**src/rtl/riscv_pipe_pkg.sv**
```systemverilog
// Shared pipeline types: machine word and the stall/flush control bundle
// driven by the hazard unit.
package riscv_pipe_pkg;

  localparam int XLEN = 32;

  typedef logic [XLEN-1:0] pipe_word_t;

  typedef struct packed {
    logic stall;
    logic flush;
  } pipe_ctl_t;

endpackage

```
**src/rtl/pipe_stage.sv**
```systemverilog
// One {valid,data} pipeline register: async reset, synchronous clear (flush)
// with priority over enable (advance).
module pipe_stage #(
  parameter int               WIDTH     = 32,
  parameter logic [WIDTH-1:0] RESET_VAL = '0
) (
  input  logic             clk,
  input  logic             rst,
  input  logic             en,
  input  logic             clr,
  input  logic             valid_d,
  input  logic [WIDTH-1:0] data_d,
  output logic             valid_q,
  output logic [WIDTH-1:0] data_q
);

  always_ff @(posedge clk or posedge rst) begin
    if (rst) begin
      valid_q <= 1'b0;
      data_q  <= RESET_VAL;
    end else if (clr) begin
      valid_q <= 1'b0;
      data_q  <= RESET_VAL;
    end else if (en) begin
      valid_q <= valid_d;
      data_q  <= data_d;
    end
  end

endmodule

```
**src/rtl/pipe_delay_line.sv**
```systemverilog
// DEPTH-stage payload delay line with per-stage valid, global stall and flush.
// Define PIPE_TAP_EN to expose every stage on tap_valid_o / tap_data_o.
module pipe_delay_line
  import riscv_pipe_pkg::*;
#(
  parameter int               WIDTH     = XLEN,
  parameter int               DEPTH     = 2,
  parameter logic [WIDTH-1:0] RESET_VAL = '0
) (
  input  logic                       clk,
  input  logic                       rst,
  input  logic                       stall_i,
  input  logic                       flush_i,
  input  logic                       valid_i,
  input  logic [WIDTH-1:0]           data_i,
  output logic                       valid_o,
  output logic [WIDTH-1:0]           data_o,
`ifdef PIPE_TAP_EN
  output logic [DEPTH-1:0]           tap_valid_o,
  output logic [DEPTH-1:0][WIDTH-1:0] tap_data_o,
`endif
  output logic [$clog2(DEPTH+1)-1:0] occupancy_o
);

  localparam int OCC_W = $clog2(DEPTH+1);

  pipe_ctl_t ctl;
  assign ctl.stall = stall_i;
  assign ctl.flush = flush_i;

  logic [DEPTH-1:0]            stage_valid;
  logic [DEPTH-1:0][WIDTH-1:0] stage_data;

  // Stage 0 is the newest entry; stage DEPTH-1 drives the outputs.
  for (genvar k = 0; k < DEPTH; k++) begin : g_stage
    logic             valid_d;
    logic [WIDTH-1:0] data_d;

    if (k == 0) begin : g_head
      assign valid_d = valid_i;
      assign data_d  = data_i;
    end else begin : g_body
      assign valid_d = stage_valid[k-1];
      assign data_d  = stage_data[k-1];
    end

    pipe_stage #(
      .WIDTH     (WIDTH),
      .RESET_VAL (RESET_VAL)
    ) u_stage (
      .clk     (clk),
      .rst     (rst),
      .en      (~ctl.stall),
      .clr     (ctl.flush),
      .valid_d (valid_d),
      .data_d  (data_d),
      .valid_q (stage_valid[k]),
      .data_q  (stage_data[k])
    );
  end

  assign valid_o = stage_valid[DEPTH-1];
  assign data_o  = stage_data[DEPTH-1];

  always_comb begin
    occupancy_o = '0;
    for (int k = 0; k < DEPTH; k++) begin
      occupancy_o = occupancy_o + OCC_W'(stage_valid[k]);
    end
  end

`ifdef PIPE_TAP_EN
  assign tap_valid_o = stage_valid;
  assign tap_data_o  = stage_data;
`endif

endmodule

```
**config.mk**
```make
export PLATFORM = ihp-sg13g2
export DESIGN_NAME = pipe_delay_line
export DESIGN_NICKNAME = d
export VERILOG_FILES = /design/src/rtl/riscv_pipe_pkg.sv /design/src/rtl/pipe_stage.sv /design/src/rtl/pipe_delay_line.sv
export SDC_FILE = /design/constraint.sdc
export NUM_CORES = 1
export LEC_CHECK = 0
export BUFFER_PORTS_ARGS = -buffer_cell sg13g2_buf_2
export CORE_MARGIN = 20
export CORE_UTILIZATION = 45
export CTS_CLUSTER_SIZE = 7
export DETAILED_ROUTE_END_ITERATION = 8
export PLACE_DENSITY = 0.71
export SETUP_SLACK_MARGIN = 0.5
export SLEW_MARGIN = 5
export SYNTH_ARGS = -nofsm -noshare
export SYNTH_HDL_FRONTEND = slang
export SYNTH_SLANG_ARGS = --single-unit
```
**constraint.sdc**
```tcl
create_clock -name clk -period 2.2 [get_ports clk]
set_input_delay 0.22 -clock clk [delete_from_list [all_inputs] [get_ports clk]]
set_output_delay 0.22 -clock clk [all_outputs]
set_load 0.02 [all_outputs]
```
==> flow_summary.toml, run 1 <==
[floorplan]
initial_core_util_pct = 46.35
coreArea_sq_um = 11480
pin_count = 72
fp.dieH_microns = 148.7
die_w_microns = 148.7
row_count = 28
die_area_sq_um = 22130
taps = 0

[clocking]
clockBufferDepth = 2
cts_sinks = 66
cts-buffers-inserted = 17
postCtsResizedCells = 0
cts_max_level = 4
cts_tree = "done"
cts_hold_buf = 0
clock_latency_ns = 0.33
cts_setup_buffers = 0
cts-root-buf = "buf_4"
clkSlewWorstSetupHoldPaths_ns = 0.03

[layout]
diodes = 0
layout-drive-gt1-share_pct = 21.46
area_growth_pct = 19.30
n_fill_cell = 656
num-nets-final = 435
post-route-cell-area_sq_um = 6349

[worst_setup_path]
worstSetupStartpointType = "register"
startpoint = "g_stage[1].u_stage.valid_q$_DFFE_PP0P_"
worst_path_max_delay_cell = "dfrbpq_1"
critPathMaxFanout = 4
crit_family = "flip-flops"
worstPathCellList = "xor2_1, buf_2"
crit_required_ns = 1.98
worst-setup-path-type = "reg2out"
reg2reg_depth = 2
cp.arrival_ns = 0.80
crit_buf_inv = 1
end_kind = "output port"
cp_num_cells = 2
rr_startpoint = "g_stage[0].u_stage.valid_q$_DFFE_PP0P_"
max_stage_delay_ns = 0.22

[drt]
wl_per_cell_microns = 22.56
vias = 2225
drt_wl_total_microns = 9250
via_per_inst = 5.427
drtPass1Iterations = 4
drt_drc_violations_left = 0
drt_iter0_drc = 98
ant_nets = 0

[logic_synthesis]
ys_top_cells_by_area = "dfrbpq_1 (61%), a21oi_1 (11%), nand2b_1 (11%)"
synth_comb_area_leader = "simple AND/OR/NAND/NOR gates"
synth_mux_area_share_pct = 0
synthTopCellsByCount = "a21oi_1 (66), dfrbpq_1 (66), nand2_1 (66), nand2b_1 (66), buf_2 (10)"
ys_types = 11
synthXorXnorAreaFrac_pct = 0.2728
ys_seq_elements = 66
postSynthCellCount = 288
synth_top_area_share_pct = 60.76
synth_area_sq_um = 5322
syn_nets = 325
synth-simple-area-share_pct = 20.42
yosysTopAreaCell = "dfrbpq_1"
syn_avg_cell_area_sq_um = 18.48
seq_area_frac_synth_pct = 60.76
ys.flop_type = "dfrbpq_1"
yosys_warnings = 1
synth_compound_area_share_pct = 11.25

[pwr]
pwr-share-seq_pct = 61.3
power_density_nw_per_um2 = 435.6
power.switching_uw = 448.7
p_clk_share_pct = 33.1
p_int_uw = 2317
p_total_uw = 2766
p_comb_share_pct = 5.6
p_leak_uw = 0.3518
switching_share_pct = 16.22
ir_worst_vdd_v = 0.005294

[sta]
tightest_slew_ns = 0.2270
slew_viol_final = 0
relSlewSlack_pct = 90.95
clock_skew_ns = 0.002168
max_freq_mhz = 979.9
hold_viol = 0
fin_crit_sh_pct = 46.39
min_period_ns = 1.021
setup_ws_ns = 1.179
timing.hold.ws_ns = 0.03108
setup_tns_ns = 0
setup_viol = 0
rsz0062_at_grt = "false"
drv_fanout = 1

[placed_design]
place.gp.congestion = 0.4916
placed_cell_area_sq_um = 5880
io_buffers = 71
post-place-ws_ns = 1.051
dp_hpwl_microns = 7195

[global_routing]
grt_pass1_wl_microns = 14730
antenna_found_initial = 0
grt_start_max_net_pins = 17
grt_overflow = 0
grt_usage_pct = 6.070
grt_pass1_vias = 2360

[status]
violations = "fanout limit"
status = "finished with violations"

[hold_path]
min_path_cells = 2
min_from = "flush_i"
min_path_type = "in2reg"

[job]
maxCapViolCount = 0
registers in the layout (all words and copies together) (netlist names):
name and flops:
g_stage.u_stage.valid_q 2, g_stage.u_stage.data_q 64
layout by cell type (no fill, tap or decap), drive strengths merged:
cell / instances
dfrbpq: 66
nand2b: 66
nand2: 66
a21oi: 66
buf: 129
and2: 1
inv: 15
xor2: 1
worst paths after layout:
| kind | endpoint | slack [ns] |
|---|---|---|
| min reg2reg | g_stage[1].u_stage.data_q[28]$_DFFE_PP0P_ | 0.29 |
| max reg2reg | g_stage[0].u_stage.valid_q$_DFFE_PP0P_ | 1.70 |
| max in group asynchronous | g_stage[1].u_stage.data_q[4]$_DFFE_PP0P_ | 1.43 |
| min in group asynchronous | g_stage[1].u_stage.data_q[16]$_DFFE_PP0P_ | 0.26 |
| min | g_stage[0].u_stage.data_q[0]$_DFFE_PP0P_ | 0.03 |
| max | occupancy_o[0] | 1.18 |
kinds of logic (layout without fill, tap and decap cells):
group                  count (synthesis)  count (layout)
flip-flops                            66              66
AO/OA/AOI/OAI                         66              66
AND/OR/NAND/NOR                      133             133
XOR/XNOR                               1               1
buffers and inverters                 22             144
final cells by class:
| cell class | instances | area, sq um | share of cell area [%] |
|---|---|---|---|
| Clock buffer | 17 | 391.9 | 6.173 |
| Clock inverter | 14 | 76.20 | 1.200 |
| Inverter | 1 | 5.443 | 0.08574 |
| Multi-Input combinational cell | 200 | 1700 | 26.78 |
| Sequential cell | 66 | 3233 | 50.93 |
| Timing Repair Buffer | 112 | 941.7 | 14.83 |
stage by stage:
stage	cells	utilization, %
floorplan	288	-
global placement	379	51.22
detailed placement	379	51.22
CTS	410	55.29
global route	410	55.29
finish	410	55.29
power groups by stage:
stage	registers [uW]	logic, uW	clock network (uW)
2_1_floorplan	1720	104	0
3_3_place_gp	1710	154	0
3_5_place_dp	1710	158	0
4_1_cts	1700	158	930
5_1_grt	1700	174	982
6_report	1690	155	916
per-layer routing:
metal	global-route usage [%]	vias up	wire (microns)
Metal5	0	-	0
Metal4	0	0	57
Metal3	8.875	19	3806
Metal2	16.33	986	5386
Metal1	-	1220	-
No activity file was read; power rests on OpenSTA's default activity.
==> inputs of run 2 (changes only) <==
--- a/config.mk
+++ b/config.mk
@@ -5,12 +5,13 @@
 export SDC_FILE = /design/constraint.sdc
 export NUM_CORES = 1
 export LEC_CHECK = 0
+export ABC_AREA = 1
 export BUFFER_PORTS_ARGS = -buffer_cell sg13g2_buf_2
 export CORE_MARGIN = 20
 export CORE_UTILIZATION = 45
 export CTS_CLUSTER_SIZE = 7
 export DETAILED_ROUTE_END_ITERATION = 8
-export PLACE_DENSITY = 0.71
+export PLACE_DENSITY = 0.74
 export SETUP_SLACK_MARGIN = 0.5
 export SLEW_MARGIN = 5
 export SYNTH_ARGS = -nofsm -noshare
==> constraint.sdc (replaced) <==
create_clock -name clk -period 0.9 [get_ports clk]
set_input_delay 0.09 -clock clk [delete_from_list [all_inputs] [get_ports clk]]
set_output_delay 0.09 -clock clk [all_outputs]
set_load 0.02 [all_outputs]
==> run 2 against run 1 <==
Effect of this change: routed wire length increased by 24%; critical path type unchanged; setup slack worse by 1.2 ns; final cell count rose by 20%; global-route usage increased by 1.2 points; synthesized cell count up 1.4%; combinational power rose to 3.8 times the previous value; largest cell class unchanged; clock-buffer cell count did not move; non-clock buffer count grew 81; sequential share of layout area is 9.2 points lower; the flow finishes with violations (hold timing, fanout limit); register-to-register slack worse by 1.4 ns; critical endpoint is now occupancy_o[1].
==> flow_summary.toml, run 2 <==
[layout]
area_growth_pct = 56.63
final_cell_mix = "nand2_1 (119), nand3_1 (66), buf_2 (64)"
layout-drive-gt1-share_pct = 39.47
final_common_cell = "nand2_1"
num-nets-final = 519
diodes = 0
final_core_util_pct = 73.60
top_regs = "g_stage.u_stage.data_q (64), g_stage.u_stage.valid_q (2)"
largest_reg_flops = 64
final_cells = 494
largest_register = "g_stage.u_stage.data_q"
post-route-cell-area_sq_um = 7969

[worst_setup_path]
critPathCapture = "occupancy_o[1]"
reg2reg_depth = 4
rr_startpoint = "g_stage[0].u_stage.valid_q$_DFFE_PP0P_"
regToRegEndpoint = "g_stage[0].u_stage.valid_q$_DFFE_PP0P_"
end_kind = "output port"
worst-setup-path-type = "reg2out"
ff2ff_setup_slack_ns = 0.27
startpoint = "g_stage[1].u_stage.valid_q$_DFFE_PP0P_"
worstSetupStartpointType = "register"
cp.arrival_ns = 0.80
crit_required_ns = 0.81
worst_path_max_delay_cell = "dfrbpq_2"
critPathMaxFanout = 4
worstPathCellList = "buf_2, nand2_2, inv_2, buf_8"
max_stage_delay_ns = 0.21

[logic_synthesis]
ys_seq_elements = 66
synth_compound_area_share_pct = 0
syn_avg_cell_area_sq_um = 17.42
postSynthCellCount = 292
ys_top_cells_by_area = "dfrbpq_1 (64%), nand2_1 (19%), nand3_1 (12%)"
yosys_warnings = 1
syn_nets = 329
ys.flop_type = "dfrbpq_1"
synth_comb_area_leader = "simple AND/OR/NAND/NOR gates"
yosysTopAreaCell = "dfrbpq_1"
ys_types = 10
synth_mux_area_share_pct = 0
seq_area_frac_synth_pct = 63.55
synth_area_sq_um = 5088
synthXorXnorAreaFrac_pct = 0.2853
synthTopCellsByCount = "nand2_1 (133), dfrbpq_1 (66), nand3_1 (66)"
synth.most_common_cell = "nand2_1"
synth-simple-area-share_pct = 30.96
synth_top_area_share_pct = 63.55

[floorplan]
die_area_sq_um = 21410
die_w_microns = 146.3
taps = 0
coreArea_sq_um = 10830
initial_core_util_pct = 46.99
pin_count = 72
fp.dieH_microns = 146.3
row_count = 27

[hold_path]
min_path_type = "in2reg"
min_path_cells = 3
min_from = "data_i[2]"

[global_routing]
grt_usage_pct = 7.235
grt_pass1_vias = 2616
grt_overflow = 0
grt_pass1_wl_microns = 17190
grt_start_max_net_pins = 17
antenna_found_initial = 0

[sta]
setup_ws_ns = 0.01150
max_freq_mhz = 1126
relSlewSlack_pct = 91.08
clock_skew_ns = 0.005892
timing.hold.ws_ns = -0.05543
setup_viol = 0
drv_fanout = 1
hold_viol = 4
rsz0062_at_grt = "true"
min_period_ns = 0.8885
tightest_slew_ns = 0.2235
slew_viol_final = 0
fin_crit_sh_pct = 98.72

[status]
violations = "hold timing, fanout limit"
status = "finished with violations"

[clocking]
clockBufferDepth = 2
clock_latency_ns = 0.34
cts-buffers-inserted = 17
cts-root-buf = "buf_4"
cts_sinks = 66
clkSlewWorstSetupHoldPaths_ns = 0.03
cts_max_level = 4
cts_tree = "done"

[drt]
via_per_inst = 5.320
drt_drc_violations_left = 0
wl_per_cell_microns = 23.21
drt_iter0_drc = 162
vias = 2628
drtPass1Iterations = 4
ant_nets = 0
drt_wl_total_microns = 11460

[pwr]
power_density_nw_per_um2 = 881.6
p_leak_uw = 0.2658
ir_worst_vdd_v = 0.01077

[placed_design]
place.gp.congestion = 0.5020
post-place-ws_ns = 0.03318
placed_cell_area_sq_um = 5984
io_buffers = 71
placedCellCount = 392
dp_hpwl_microns = 7578

[job]
maxCapViolCount = 0
## run 2: changes by cell type in the layout (fill, tap and decap cells not counted), sizes merged, moves of 30 or more
cell         before  now
a21oi            66    0
buf             129  180
dlygate4sd3       0   30
nand2            66  133
nand2b           66    0
nand3             0   66
## run 2: logic make-up (layout without fill, tap and decap cells)
group         Yosys count  after routing
buf+inv                25            227
simple gates          200            200
flops                  66             66
xor+xnor                1              1
## run 2: worst min path at each step
| stage | end |
|---|---|
| 6_report | g_stage[0].u_stage.data_q[2]$_DFFE_PP0P_ |
| 5_1_grt | g_stage[0].u_stage.data_q[12]$_DFFE_PP0P_ |
| 4_1_cts | g_stage[0].u_stage.data_q[15]$_DFFE_PP0P_ |
| 3_5_place_dp | g_stage[0].u_stage.data_q[4]$_DFFE_PP0P_ |
| 3_3_place_gp | g_stage[0].u_stage.data_q[11]$_DFFE_PP0P_ |
| 2_1_floorplan | g_stage[0].u_stage.data_q[0]$_DFFE_PP0P_ |
## run 2: metrics by stage
stage	hold slack [ns]	total power [uW]	TNS, ns
global route	-0.06402	7230	-0.06080
CTS	-0.06383	6991	0
finish	-0.05543	7026	0
floorplan	0.1874	4419	0
global placement	0.2534	4565	0
detailed placement	0.2550	4580	0
## run 2: worst max-delay path: cells and delay by family, from the launching register on
family	cells	cell delay, ns
buf+inv	3	0.19
flops	1	0.21
simple gates	1	0.06
## run 2: where the power goes
group	internal [uW]	switching, uW
Clock	1390	843
Combinational	332	258
Sequential	4150	55.0
Total	5870	1160
## run 2: what timing repair did
item                                    4_1_cts  5_1_grt
setup buffers                                30       11
endpoints found under the setup margin      101      101
hold endpoints to repair                     34        7
gates resized for setup                      89       30
hold buffers                                 27        3
pin swaps                                    85        7
## run 2: layout make-up
type / instances / area, sq um
inverter: 3 / 32.66
multi-input combinational: 201 / 1640
sequential: 66 / 3324
fill: 447 / 2858
clock inverter: 14 / 76.20
clock buffer: 17 / 391.9
timing repair buffer: 193 / 2504
## run 2: metal layers
| metal | vias to the layer above | GRT usage [%] | wire, microns |
|---|---|---|---|
| Metal1 | 1384 | - | - |
| Metal2 | 1177 | 20.37 | 6989 |
| Metal3 | 65 | 9.610 | 4124 |
| Metal4 | 2 | 0.3879 | 346 |
| Metal5 | - | 0 | 3 |
